`src/rtl/sysbus_arbiter_n_pkg.sv`:
```
`default_nettype none
// +----------------------------------------------------------------------+
// | Module      : sysbus_arb_pkg                                         |
// | Description : Shared types and helpers for the N-client Sysbus       |
// |               arbiter.                                               |
// | Revision    : 1.0 - initial release                                  |
// +----------------------------------------------------------------------+
package sysbus_arb_pkg;

   typedef enum logic [1:0] {
      ST_IDLE  = 2'd0,
      ST_HDR   = 2'd1,
      ST_WDATA = 2'd2,
      ST_RRESP = 2'd3
   } arb_state_t;

   localparam logic OP_READ       = 1'b1;
   localparam int   MAX_TAG_WIDTH = 64;
   localparam int   TAG_IDX_W     = $clog2(MAX_TAG_WIDTH);

   // The op bit is the MSB of a tag_width-wide tag (zero-extended into tag).
   function automatic logic op_bit(input logic [MAX_TAG_WIDTH-1:0] tag,
                                   input int unsigned tag_width);
      return tag[TAG_IDX_W'(tag_width - 1)];
   endfunction

endpackage
`default_nettype wire

```
`src/rtl/sysbus_arbiter_n_if.sv`:
```
`default_nettype none
// +----------------------------------------------------------------------+
// | Module      : sysbus_arb_if                                          |
// | Description : Client-side and Sysbus-side signals of the arbiter.    |
// |               master = the arbiter (it masters the Sysbus port),     |
// |               slave  = the clients plus the Sysbus memory side.      |
// | Revision    : 1.0 - initial release                                  |
// +----------------------------------------------------------------------+
interface sysbus_arb_if #(
   parameter int WIDTH     = 64,
   parameter int TAG_WIDTH = 13,
   parameter int N_CLIENTS = 2
);
   // Client side, flat per-client vectors
   logic [N_CLIENTS-1:0]           cl_reqcyc;
   logic [N_CLIENTS*WIDTH-1:0]     cl_req;
   logic [N_CLIENTS*TAG_WIDTH-1:0] cl_reqtag;
   logic [N_CLIENTS-1:0]           cl_reqack;
   logic [N_CLIENTS-1:0]           cl_respcyc;
   logic [WIDTH-1:0]               cl_resp;
   logic [TAG_WIDTH-1:0]           cl_resptag;
   logic [N_CLIENTS-1:0]           cl_writeack;

   // Sysbus side
   logic                           bus_reqcyc;
   logic [WIDTH-1:0]               bus_req;
   logic [TAG_WIDTH-1:0]           bus_reqtag;
   logic                           bus_reqack;
   logic                           bus_respcyc;
   logic [WIDTH-1:0]               bus_resp;
   logic [TAG_WIDTH-1:0]           bus_resptag;
   logic                           bus_respack;

   modport master (
      input  cl_reqcyc, cl_req, cl_reqtag,
      output cl_reqack, cl_respcyc, cl_resp, cl_resptag, cl_writeack,
      output bus_reqcyc, bus_req, bus_reqtag,
      input  bus_reqack,
      input  bus_respcyc, bus_resp, bus_resptag,
      output bus_respack
   );

   modport slave (
      output cl_reqcyc, cl_req, cl_reqtag,
      input  cl_reqack, cl_respcyc, cl_resp, cl_resptag, cl_writeack,
      input  bus_reqcyc, bus_req, bus_reqtag,
      output bus_reqack,
      output bus_respcyc, bus_resp, bus_resptag,
      input  bus_respack
   );
endinterface
`default_nettype wire

```
`src/rtl/sysbus_arbiter_n_rr_pick.sv`:
```
`default_nettype none
// +----------------------------------------------------------------------+
// | Module      : rr_pick                                                |
// | Description : Combinational N-way picker. Scans the request vector   |
// |               starting just after the previous winner, wrapping.     |
// |               With rr_mode=0 the start is pinned to N-1, which       |
// |               degenerates to fixed priority (lowest index wins).     |
// | Revision    : 1.0 - initial release                                  |
// +----------------------------------------------------------------------+
module rr_pick #(
   parameter int N = 2
) (
   input  logic [N-1:0]         req,
   input  logic [$clog2(N)-1:0] last,
   input  logic                 rr_mode,
   output logic [N-1:0]         gnt_oh,
   output logic [$clog2(N)-1:0] gnt_idx
);
   localparam int IDX_W = $clog2(N);

   logic [IDX_W-1:0] start;
   logic             found;
   int               cand;

   // First set request strictly after start, wrapping, wins.
   always_comb begin
      start   = rr_mode ? last : IDX_W'(N - 1);
      gnt_oh  = '0;
      gnt_idx = '0;
      found   = 1'b0;
      cand    = 0;
      for (int k = 1; k <= N; k++) begin
         cand = (int'(start) + k) % N;
         if (!found && req[IDX_W'(cand)]) begin
            found                = 1'b1;
            gnt_oh[IDX_W'(cand)] = 1'b1;
            gnt_idx              = IDX_W'(cand);
         end
      end
   end
endmodule
`default_nettype wire

```
`src/rtl/sysbus_arbiter_n.sv`:
```
`default_nettype none
// +----------------------------------------------------------------------+
// | Module      : sysbus_arbiter_n                                       |
// | Description : N-client arbiter in front of the single Sysbus port.   |
// |               Grants one client at a time, forwards its header and   |
// |               write beats, steers read beats back to the owner and   |
// |               pulses a per-client write-complete.                    |
// | Revision    : 1.0 - initial release                                  |
// +----------------------------------------------------------------------+
module sysbus_arbiter_n
   import sysbus_arb_pkg::*;
#(
   parameter int WIDTH     = 64,
   parameter int TAG_WIDTH = 13,
   parameter int N_CLIENTS = 2,
   parameter int BEATS     = 8,
   parameter int RR        = 0
) (
   input  logic         clk,
   input  logic         reset,
   sysbus_arb_if.master bus_if
);
   localparam int               IDX_W     = $clog2(N_CLIENTS);
   localparam int               CNT_W     = $clog2(BEATS + 1);
   localparam logic [CNT_W-1:0] LAST_BEAT = CNT_W'(BEATS - 1);

   arb_state_t           state_q, state_d;
   logic [IDX_W-1:0]     grant_q, grant_d;
   logic [IDX_W-1:0]     last_grant_q, last_grant_d;
   logic [CNT_W-1:0]     beat_cnt_q, beat_cnt_d;
   logic [N_CLIENTS-1:0] writeack_q, writeack_d;

   logic [WIDTH-1:0]     req_arr [N_CLIENTS];
   logic [TAG_WIDTH-1:0] tag_arr [N_CLIENTS];
   logic                 gnt_reqcyc;
   logic [WIDTH-1:0]     gnt_req;
   logic [TAG_WIDTH-1:0] gnt_tag;
   logic                 fwd_req;
   logic                 beat_req;
   logic                 beat_resp;
   logic [N_CLIENTS-1:0] pick_oh;
   logic [IDX_W-1:0]     pick_idx;

   // Split the flat client buses into per-client slots
   for (genvar i = 0; i < N_CLIENTS; i++) begin : g_unpack
      assign req_arr[i] = bus_if.cl_req[i*WIDTH +: WIDTH];
      assign tag_arr[i] = bus_if.cl_reqtag[i*TAG_WIDTH +: TAG_WIDTH];
   end

   assign gnt_reqcyc = bus_if.cl_reqcyc[grant_q];
   assign gnt_req    = req_arr[grant_q];
   assign gnt_tag    = tag_arr[grant_q];

   rr_pick #(.N(N_CLIENTS)) u_pick (
      .req     (bus_if.cl_reqcyc),
      .last    (last_grant_q),
      .rr_mode (RR != 0),
      .gnt_oh  (pick_oh),
      .gnt_idx (pick_idx)
   );

   // A request beat only counts when the owner is still driving it, so a
   // client that drops reqcyc mid-transaction simply stalls it.
   assign fwd_req   = (state_q == ST_HDR) || (state_q == ST_WDATA);
   assign beat_req  = fwd_req && gnt_reqcyc && bus_if.bus_reqack;
   assign beat_resp = (state_q == ST_RRESP) && bus_if.bus_respcyc;

   // Output muxes: pass the owner's request through, steer responses back.
   always_comb begin
      bus_if.bus_reqcyc          = fwd_req && gnt_reqcyc;
      bus_if.bus_req             = fwd_req ? gnt_req : '0;
      bus_if.bus_reqtag          = fwd_req ? gnt_tag : '0;
      bus_if.cl_reqack           = '0;
      bus_if.cl_reqack[grant_q]  = beat_req;
      bus_if.bus_respack         = beat_resp;
      bus_if.cl_respcyc          = '0;
      bus_if.cl_respcyc[grant_q] = beat_resp;
      bus_if.cl_resp             = beat_resp ? bus_if.bus_resp : '1;
      bus_if.cl_resptag          = beat_resp ? bus_if.bus_resptag : '0;
      bus_if.cl_writeack         = writeack_q;
   end

   // Next-state logic for the FSM, beat counter and write-complete pulse.
   always_comb begin
      state_d      = state_q;
      grant_d      = grant_q;
      last_grant_d = last_grant_q;
      beat_cnt_d   = beat_cnt_q;
      writeack_d   = '0;
      case (state_q)
         ST_IDLE: begin
            if (|pick_oh) begin
               grant_d      = pick_idx;
               last_grant_d = pick_idx;
               state_d      = ST_HDR;
            end
         end
         ST_HDR: begin
            if (beat_req) begin
               beat_cnt_d = '0;
               state_d    = (op_bit(MAX_TAG_WIDTH'(gnt_tag), TAG_WIDTH) == OP_READ)
                            ? ST_RRESP : ST_WDATA;
            end
         end
         ST_WDATA: begin
            if (beat_req) begin
               beat_cnt_d = beat_cnt_q + 1'b1;
               if (beat_cnt_q == LAST_BEAT) begin
                  writeack_d[grant_q] = 1'b1;
                  state_d             = ST_IDLE;
               end
            end
         end
         ST_RRESP: begin
            if (beat_resp) begin
               beat_cnt_d = beat_cnt_q + 1'b1;
               if (beat_cnt_q == LAST_BEAT) begin
                  state_d = ST_IDLE;
               end
            end
         end
         default: state_d = ST_IDLE;
      endcase
   end

   // All arbiter state, with synchronous reset abandoning any transaction.
   always_ff @(posedge clk) begin
      if (reset) begin
         state_q      <= ST_IDLE;
         grant_q      <= '0;
         last_grant_q <= IDX_W'(N_CLIENTS - 1);
         beat_cnt_q   <= '0;
         writeack_q   <= '0;
      end else begin
         state_q      <= state_d;
         grant_q      <= grant_d;
         last_grant_q <= last_grant_d;
         beat_cnt_q   <= beat_cnt_d;
         writeack_q   <= writeack_d;
      end
   end

   // A response beat with no read in flight has no owner and is dropped.
   a_no_spurious_resp : assert property (@(posedge clk) disable iff (reset)
      bus_if.bus_respcyc |-> (state_q == ST_RRESP))
      else $warning("sysbus_arbiter_n: bus_respcyc outside RRESP dropped");

endmodule
`default_nettype wire
```
`src/flat_wrapper.sv`:
```
// flat-port wrapper written by rule: the top's interface ports become plain ports
module sysbus_arbiter_n_flat import sysbus_arb_pkg::*;
#(
   parameter int WIDTH     = 64,
   parameter int TAG_WIDTH = 13,
   parameter int N_CLIENTS = 2,
   parameter int BEATS     = 8,
   parameter int RR        = 0
)
  (clk, reset, bus_if_cl_reqcyc, bus_if_cl_req, bus_if_cl_reqtag, bus_if_cl_reqack, bus_if_cl_respcyc, bus_if_cl_resp, bus_if_cl_resptag, bus_if_cl_writeack, bus_if_bus_reqcyc, bus_if_bus_req, bus_if_bus_reqtag, bus_if_bus_reqack, bus_if_bus_respcyc, bus_if_bus_resp, bus_if_bus_resptag, bus_if_bus_respack);
  sysbus_arb_if #(.WIDTH(WIDTH), .TAG_WIDTH(TAG_WIDTH), .N_CLIENTS(N_CLIENTS)) bus_if_i ();
  input  logic clk;
  input  logic reset;
  input wire logic [$bits(bus_if_i.cl_reqcyc)-1:0] bus_if_cl_reqcyc;
  input wire logic [$bits(bus_if_i.cl_req)-1:0] bus_if_cl_req;
  input wire logic [$bits(bus_if_i.cl_reqtag)-1:0] bus_if_cl_reqtag;
  output wire logic [$bits(bus_if_i.cl_reqack)-1:0] bus_if_cl_reqack;
  output wire logic [$bits(bus_if_i.cl_respcyc)-1:0] bus_if_cl_respcyc;
  output wire logic [$bits(bus_if_i.cl_resp)-1:0] bus_if_cl_resp;
  output wire logic [$bits(bus_if_i.cl_resptag)-1:0] bus_if_cl_resptag;
  output wire logic [$bits(bus_if_i.cl_writeack)-1:0] bus_if_cl_writeack;
  output wire logic [$bits(bus_if_i.bus_reqcyc)-1:0] bus_if_bus_reqcyc;
  output wire logic [$bits(bus_if_i.bus_req)-1:0] bus_if_bus_req;
  output wire logic [$bits(bus_if_i.bus_reqtag)-1:0] bus_if_bus_reqtag;
  input wire logic [$bits(bus_if_i.bus_reqack)-1:0] bus_if_bus_reqack;
  input wire logic [$bits(bus_if_i.bus_respcyc)-1:0] bus_if_bus_respcyc;
  input wire logic [$bits(bus_if_i.bus_resp)-1:0] bus_if_bus_resp;
  input wire logic [$bits(bus_if_i.bus_resptag)-1:0] bus_if_bus_resptag;
  output wire logic [$bits(bus_if_i.bus_respack)-1:0] bus_if_bus_respack;
  assign bus_if_i.cl_reqcyc = bus_if_cl_reqcyc;
  assign bus_if_i.cl_req = bus_if_cl_req;
  assign bus_if_i.cl_reqtag = bus_if_cl_reqtag;
  assign bus_if_cl_reqack = bus_if_i.cl_reqack;
  assign bus_if_cl_respcyc = bus_if_i.cl_respcyc;
  assign bus_if_cl_resp = bus_if_i.cl_resp;
  assign bus_if_cl_resptag = bus_if_i.cl_resptag;
  assign bus_if_cl_writeack = bus_if_i.cl_writeack;
  assign bus_if_bus_reqcyc = bus_if_i.bus_reqcyc;
  assign bus_if_bus_req = bus_if_i.bus_req;
  assign bus_if_bus_reqtag = bus_if_i.bus_reqtag;
  assign bus_if_i.bus_reqack = bus_if_bus_reqack;
  assign bus_if_i.bus_respcyc = bus_if_bus_respcyc;
  assign bus_if_i.bus_resp = bus_if_bus_resp;
  assign bus_if_i.bus_resptag = bus_if_bus_resptag;
  assign bus_if_bus_respack = bus_if_i.bus_respack;
  sysbus_arbiter_n #(.WIDTH(WIDTH), .TAG_WIDTH(TAG_WIDTH), .N_CLIENTS(N_CLIENTS), .BEATS(BEATS), .RR(RR)) u_core (.clk(clk), .reset(reset), .bus_if(bus_if_i));
endmodule
```
`config.mk`:
```
export PLATFORM = ihp-sg13g2
export DESIGN_NAME = sysbus_arbiter_n_flat
export DESIGN_NICKNAME = d
export VERILOG_FILES = /design/src/rtl/sysbus_arbiter_n_pkg.sv /design/src/rtl/sysbus_arbiter_n_if.sv /design/src/rtl/sysbus_arbiter_n_rr_pick.sv /design/src/rtl/sysbus_arbiter_n.sv /design/src/flat_wrapper.sv
export SDC_FILE = /design/constraint.sdc
export NUM_CORES = 1
export LEC_CHECK = 0
export BUFFER_PORTS_ARGS = -buffer_cell sg13g2_buf_2
export CAP_MARGIN = 25
export CORE_MARGIN = 22
export CORE_UTILIZATION = 23
export CTS_BUF_LIST = sg13g2_buf_2
export DETAILED_ROUTE_END_ITERATION = 8
export GPL_ROUTABILITY_DRIVEN = 0
export GPL_TIMING_DRIVEN = 0
export HOLD_SLACK_MARGIN = 0.02
export PLACE_DENSITY = 0.8
export RECOVER_POWER = 50
export SLEW_MARGIN = 15
export SYNTH_ARGS = -nofsm -noshare
export SYNTH_HDL_FRONTEND = slang
export SYNTH_SLANG_ARGS = --single-unit
```
`constraint.sdc`:
```
create_clock -name clk -period 1.01 [get_ports clk]
set_clock_uncertainty 0.15 [all_clocks]
set_input_delay 0.0505 -clock clk [delete_from_list [all_inputs] [get_ports clk]]
set_output_delay 0.0505 -clock clk [all_outputs]
set_load 0.005 [all_outputs]
```
Word-level counts from Yosys, hierarchy flattened
Cells that the tools add are included.
{ "classes": {"addsub": 1, "n_eq_ne": 8, "muxes": 16, "bitwise_logic": 3, "n_reduce_logical": 10} }
{ "op_table": {"columns": ["cell", "n"], "rows": [
  ["64-bit two-way mux", 2],
  ["13-bit two-way mux", 2],
  ["4-bit two-way mux", 3],
  ["4-bit one-hot mux with 3 select lines", 1],
  ["2-bit two-way mux", 5],
  ["2-bit by 1-bit != test with 1-bit output, second input constant", 4],
  ["2-bit one-hot mux with 4 select lines", 1],
  ["4-bit AND reduction", 2],
  ["4-bit by 1-bit adder with 4-bit output, second input constant", 1],
  ["2-bit == test, second input constant", 2],
  ["4-bit by 3-bit == test with 1-bit output, second input constant", 1],
  ["4-bit OR reduction", 1],
  ["1-bit logical AND", 3],
  ["1-bit NOT", 3],
  ["3-bit nonzero test", 1],
  ["2-bit by 1-bit == test with 1-bit output, second input constant", 1],
  ["2-bit zero test", 1],
  ["1-bit two-way mux", 2],
  ["2-bit OR reduction", 1],
  ["1-bit logical OR", 1]
]} }
{ "totals": {"regBits": 7, "inputBits": 237, "out_inout_bits": 162, "word_cells": 41} }

Depth between registers and ports, before layout
Gate-level depths: netlist (run 1).
{ "depth": {"word_depth": 6, "ltp_mapped": 7, "depth_no_buf": 4} }

Modules after synthesis
Synthesis (run 1) repeated with hierarchy kept, for this count alone.
{ "unflattened": {"hier_cells": 431, "area_unflattened_um2": 4269.2} }
{ "by_module_without_submodules": {"columns": ["mod", "n_inst", "cells_each", "area_per_inst_um2"], "rows": [
  ["sysbus_arbiter_n", 1, 426, 4223.8],
  ["rr_pick", 1, 5, 45.4]
]} }

Least setup slack after synthesis (run 1)
OpenSTA, ideal clock, no wires.
{ "synth_path": {"kind": "reg-to-reg", "from": "reg u_core.state_q[1]", "to": "reg u_core.beat_cnt_q[1]", "setup_ns": 0.118, "t_arrival_ns": 0.805, "t_required_ns": 0.742, "path_slack_ns": -0.063, "path_stages_with_launch": 6, "n_path_buf": 1, "period_less_slack_ns": 1.073, "cell_sequence": "dfrbpq_1 > buf_16 > nand3b_1 > nand3_1 > nand3_1 > mux2_1"} }
{ "synth_via": {"elab_chain_cells": 6, "elab_cells_between_ends": 13, "cone_classes": "eq/ne (6); mux (1); reduce/logical (6)"} }
{ "synth_rtl": {"columns": ["item", "line_no", "rtl"], "rows": [
  ["start, declared", "sysbus_arbiter_n.sv:27", "arb_state_t state_q, state_d;"],
  ["start signal, assigned", "sysbus_arbiter_n.sv:135", "state_q <= state_d;"],
  ["2-bit by 1-bit == test with 1-bit output / 2-bit == test (equally long branches)", "sysbus_arbiter_n.sv:64, sysbus_arbiter_n.sv:90", null],
  ["1-bit logical OR", "sysbus_arbiter_n.sv:64", "assign fwd_req = (state_q == ST_HDR) || (state_q == ST_WDATA);"],
  ["1-bit logical AND (2 in a row)", "sysbus_arbiter_n.sv:65", "assign beat_req = fwd_req && gnt_reqcyc && bus_if.bus_reqack;"],
  ["2-bit by 1-bit != test with 1-bit output (no source line)", null, null],
  ["4-bit AND reduction (no source line)", null, null],
  ["end signal, assigned", "sysbus_arbiter_n.sv:138", "beat_cnt_q <= beat_cnt_d;"],
  ["end, declared", "sysbus_arbiter_n.sv:30", "logic [CNT_W-1:0] beat_cnt_q, beat_cnt_d;"]
]} }
Several ways; a longest one is shown, not always the timed one.
A chain may end at the register's enable or synchronous reset.

Worst setup path after layout (run 1)
{ "layout_path": {"from": "reg u_core.state_q[0]", "to": "out bus_if_bus_req[37]"} }
{ "layout_via": {"elab_chain_cells": 3, "elab_cells_between_ends": 4, "cone_classes": "eq/ne (2); mux (1); reduce/logical (1)"} }
{ "layout_rtl": {"columns": ["item", "line_no", "rtl"], "rows": [
  ["2-bit by 1-bit == test with 1-bit output / 2-bit == test (equally long branches)", "sysbus_arbiter_n.sv:64", null],
  ["1-bit logical OR *", "sysbus_arbiter_n.sv:64", null],
  ["64-bit two-way mux *", "sysbus_arbiter_n.sv:71", "bus_if.bus_req = fwd_req ? gnt_req : '0;"],
  ["end, declared", "flat_wrapper.sv:23", "output wire logic [$bits(bus_if_i.bus_req)-1:0] bus_if_bus_req;"]
]} }
Mark *: on every way between the ends. The rest lies on a longest branch, timed or not.

==> metrics.txt, run 1 <==
Worst-Skew Late Latency 0.16 ns; worst hold start bus_if_bus_respcyc; CP cell instances xor2_1 -> buf_2 -> buf_8 -> buf_16 -> buf_16 -> buf_16 -> and2_1 -> buf_2; Die Footprint 0.0226 mm^2; peak supply drop 0.00748 V; RR Endpoint u_core.beat_cnt_q[2]; post-synthesis mux area share 0.00699; XOR/XNOR Fraction of Synth Area 0.0112; first-pass GRT wire length 26,500 um; Max H-tree Level 1; final wirelength 20,400 um; Startpoint Class flop; post-detail-place hpwl 16,800 um; Avg Inst Size Synth 10.5 um^2; Final Slew Violations 0; CP Class reg -> out; Crit path top cell by count buf_16; RSZ-0062 raised after global routing true; Root Buffer Master buf_2; power per cell area 270 mW/mm^2; Seq/Total Area, Yosys 0.132; Yosys top cell area share 0.325; leakage power of the design 308 nW; final hold vios 0; most frequent cells in the layout 324 x buf_2, 93 x and2_1, 66 x nand2b_1; crit-path max FO 8; # diodes 0; Filler cells 547; largest family of logic cells by synthesized area simple AND/OR/NAND/NOR gates; clock transition at the registers of the reported paths 0.05 ns; Max-Cap Viols 0; CTS tree done; Req. time, crit path 0.81 ns; routed len/inst 32.6 um; Initial Utilization 0.240; Simple-Gate Fraction of Synth Area 0.669; post-route insts no fill 626; minimum clock period 1.28 ns; CTS Sinks 7; final net count 864; Die Y 150 um; CP max stage cell dfrbpq_2; worst rel slew slack 0.922; antenna-violating nets left 0; R2R cell count 8; Overflow after GRT 0; Total GRT Usage 0.112; worst hold path depth 3; complex-gate fraction of the synthesized area 0.0559; final setup margin -0.267 ns; synth-to-layout area growth 187%; count of cell types in the netlist 28; failing checks negative setup slack; antenna violations before repair 0; commonest non-fill, non-tap cell in the layout buf_2; max incr delay on CP 0.23 ns; Die X 150 um; Achievable Freq 783 MHz; min-delay worst type in -> reg; Synth area leader and2_1; Syn. warnings 1; row count 27; reg-to-reg startpoint u_core.state_q[1]; # IOs 399; Max Root-Sink Buffers 2; TritonCTS Buffers 3; delay-heaviest family, CP buffers and inverters; Worst Setup End Kind primary output; final setup violating endpoints 165; final core occ 0.687; share of cells above drive strength 1 0.621; area occupied by multi-input gates 0.00201 mm^2; routed vias/inst 4.86; Worst Tran Pin Value 0.196 ns; r2r setup slk -0.21 ns; drt pass-1 iters 4; DR iter-0 viols 222; Min-Delay Endpoint u_core.state_q[0]; register bit total from synthesis 7; cells after synthesis 247; Taps Inserted 0; FF+latch area 347 um^2; CP arrival 1.08 ns; Buf/Inv on CP 6; top cells by area, synth and2_1 32%, nand2b_1 23%, dfrbpq_1 13%, buf_2 5.9%, a21oi_1 2.4%; port bufs 317; largest net degree at the start of global routing 9; placed cell count 589; core area 0.0108 mm^2; WHS 0.0396 ns; cell area after synthesis 0.00260 mm^2; number of global-route vias before repair 3,013; status complete, but fails checks; drt drc 0; max-fanout violation count 0; Tcrit/Tclk final 1.26; routed via count 3,045
-- report_power, final --
part / total (mW) / switching, mW / internal, mW
sequential: 0.392 / 0.00737 / 0.385
combinational: 1.48 / 0.509 / 0.973
clock: 0.135 / 0.0726 / 0.0618
-- worst reg2reg max path, delay by kind of cell, from the launching register on --
| kind | cells | stage delay (ns) |
|---|---|---|
| compound gates | 1 | 0.05 |
| simple gates | 3 | 0.33 |
| flops | 1 | 0.20 |
| buf+inv | 4 | 0.37 |
-- cells in the mapped netlist (all sizes together) --
library cell / instances
a21o: 2
a21oi: 7
a22oi: 1
and2: 93
and3: 2
buf: 26
dfrbpq: 7
inv: 3
mux2: 1
nand2: 5
nand2b: 66
nand3: 6
nand3b: 1
nor2: 7
nor3: 3
nor4: 4
o21ai: 5
or2: 2
or3: 2
tiehi: 1
tielo: 1
xnor2: 1
xor2: 1
-- per-layer routing --
layer,routed length [um],vias up,GRT usage
Metal1,-,1506,-
Metal2,9320,1414,0.263
Metal3,10300,125,0.191
Metal4,775,0,0.00272
Metal5,0,-,0
-- logic make-up (layout without fill, tap and decap cells) --
| logic type | after synthesis | in the layout |
|---|---|---|
| and+or+nand+nor | 191 | 191 |
| buffers and inverters | 29 | 400 |
| AOI/OAI and AO/OA | 15 | 15 |
| DFF | 7 | 7 |
| other | 2 | 10 |
| xor gates and xnor gates | 2 | 2 |
| muxes | 1 | 1 |
-- flip-flops by register name (all words and copies together), names as in the netlist --
signal / cells
u_core.state_q: 2
u_core.beat_cnt_q: 4
u_core.bus_if.cl_writeack: 1
-- per-stage QoR --
stage                     area [um^2]  TNS, ns  setup WS (ns)  power, mW
after CTS                        7220   -27.83         -0.247       1.92
after detailed placement         5660   -29.43         -0.407       1.34
final                            7440   -30.31         -0.267       2.01
after global routing             7440   -42.38         -0.350       2.09
after floorplan                  2660  -0.0239        -0.0239      0.775
after global placement           5530    -6.48         -0.135       1.29
-- layout make-up --
type                       instances  share of cell area
timing repair buffer             370               0.566
multi-input combinational        209               0.270
buffer                            23               0.101
sequential                         7              0.0466
tie                               10             0.00975
clock buffer                       3             0.00366
inverter                           3             0.00293
clock inverter                     1            0.000732
-- worst max-delay path by stage --
stage                            from                    to  slack, ns  cells after the start
detailed placement  u_core.state_q[0]    bus_if_bus_req[37]      -0.41                      9
floorplan           u_core.state_q[1]  u_core.beat_cnt_q[1]      -0.02                      5
global route        u_core.state_q[0]    bus_if_bus_req[32]      -0.35                      8
finish              u_core.state_q[0]    bus_if_bus_req[37]      -0.27                      8
global placement    u_core.state_q[1]  u_core.beat_cnt_q[1]      -0.14                      5
CTS                 u_core.state_q[0]    bus_if_bus_req[22]      -0.25                      8
-- what timing repair did --
action                                  CTS  global route
endpoints found under the setup margin  165           165
hold buffers                              1             0
pin swaps                                55            21
gates resized for setup                 114            26
setup buffers                            30            12
hold endpoints to repair                  6             0
No activity file was read; power rests on OpenSTA's default activity.
==> run 2, diff against run 1 <==
--- a/config.mk
+++ b/config.mk
@@ -10,3 +10,3 @@
 export CORE_MARGIN = 22
-export CORE_UTILIZATION = 23
+export CORE_UTILIZATION = 25
 export CTS_BUF_LIST = sg13g2_buf_2
@@ -16,5 +16,4 @@
 export HOLD_SLACK_MARGIN = 0.02
-export PLACE_DENSITY = 0.8
+export PLACE_DENSITY = 0.82
 export RECOVER_POWER = 50
-export SLEW_MARGIN = 15
 export SYNTH_ARGS = -nofsm -noshare
==> constraint.sdc (replaced) <==
create_clock -name clk -period 1.2 [get_ports clk]
set_clock_uncertainty 0.15 [all_clocks]
set_input_delay 0.06 -clock clk [delete_from_list [all_inputs] [get_ports clk]]
set_output_delay 0.06 -clock clk [all_outputs]
set_load 0.1 [all_outputs]
==> metrics.txt, run 2 <==
# IOs 399; register bit total from synthesis 7; top_reg_cell synth dfrbpq_1; cell area after synthesis 0.00260 mm^2; placed cell count 590; top cells by area, synth and2_1 32%, nand2b_1 23%, dfrbpq_1 13%, buf_2 5.9%, a21oi_1 2.4%; Avg Inst Size Synth 10.5 um^2; top-count cell post-synth and2_1; Root Buffer Master buf_2; worst endpoint type top-level output; count of cell types in the netlist 28; stop err [ERROR DPL-0038] Utilization greater than 100%, impossible to legalize; Die X 146 um; post-place instance area 0.00586 mm^2; post-place setup slack -0.401 ns; Max H-tree Level 1; status did not finish; Die Y 146 um; port bufs 317; Max Root-Sink Buffers 2; row count 26; Yosys top cell area share 0.325; worst_ep grt bus_if_bus_req[24]; Syn. warnings 1; largest net degree at the start of global routing 9; Synth area leader and2_1; Initial Utilization 0.260; CTS Sinks 7; cells after synthesis 247; Seq/Total Area, Yosys 0.132; Stopped at 5_1_grt; post-detail-place hpwl 16,500 um; TritonCTS Buffers 3; Post-synth top cells 93 x and2_1, 66 x nand2b_1, 17 x buf_2
## run 2: cell counts after synthesis
No cell type changed its count.
## run 2: what timing repair did
item	4_1_cts
setup buffers	22
endpoints found under the hold margin	6
resized for setup	380
pin swaps	37
endpoints found under the setup margin	155
hold buffers	1
## run 2: kinds of logic after synthesis
kind of cell | synth area share
xor gates and xnor gates | 0.0112
muxes | 0.00699
and+or+nand+nor | 0.669
buffers and inverters | 0.119
DFF | 0.132
other | 0.00559
AOI/OAI and AO/OA | 0.0559
## run 2: through the flow
step                 util  setup TNS (ns)
floorplan               -           -1.86
global placement    0.572           -1.57
detailed placement  0.585          -19.64
CTS                 0.910          -15.48
==> run 3, diff against run 2 <==
Settings changed: CTS_BUF_LIST sg13g2_buf_2 to default, HOLD_SLACK_MARGIN 0.02 to default, PLACE_DENSITY 0.82 to default, PLACE_DENSITY_LB_ADDON from default to 0.15.
==> metrics.txt, run 3 <==
status did not finish; Stopped at 5_1_grt; stop err [ERROR DPL-0038] Utilization greater than 100%, impossible to legalize; Yosys top cell area share 0.325; top cells by area, synth and2_1 32%, nand2b_1 23%, dfrbpq_1 13%, buf_2 5.9%, a21oi_1 2.4%; top_reg_cell synth dfrbpq_1; Post-synth top cells 93 x and2_1, 66 x nand2b_1, 17 x buf_2; Syn. warnings 1; Max H-tree Level 1; worst_ep grt bus_if_bus_req[22]; Seq/Total Area, Yosys 0.132; CTS Sinks 7; Avg Inst Size Synth 10.5 um^2; row count 26; cell area after synthesis 0.00260 mm^2; Die Y 146 um; Max Root-Sink Buffers 2; worst endpoint type top-level output; Root Buffer Master buf_4; largest net degree at the start of global routing 9; top-count cell post-synth and2_1; register bit total from synthesis 7; count of cell types in the netlist 28; Die X 146 um; post-detail-place hpwl 17,100 um; Initial Utilization 0.260; Synth area leader and2_1; cells after synthesis 247; # IOs 399; TritonCTS Buffers 3; port bufs 317
## run 3: cell counts after synthesis
No cell type changed its count.
## run 3: cells by family after synthesis
group | synth area share
mux | 0.00699
flops | 0.132
buf+inv | 0.119
compound gates | 0.0559
other cells | 0.00559
simple gates | 0.669
xor+xnor | 0.0112
## run 3: what timing repair did
item | CTS
pin swaps | 36
setup buffers | 19
hold buffers | 1
endpoints found under the hold margin | 6
setup endpoints to repair | 162
resized for setup | 399
## run 3: stage by stage
stage	area, um^2	std cells	setup WS, ns	util
after floorplan	2850	255	-0.0330	-
after global placement	5720	572	-0.0658	0.572
after detailed placement	5860	590	-0.391	0.585
after CTS	9270	613	-0.186	0.927
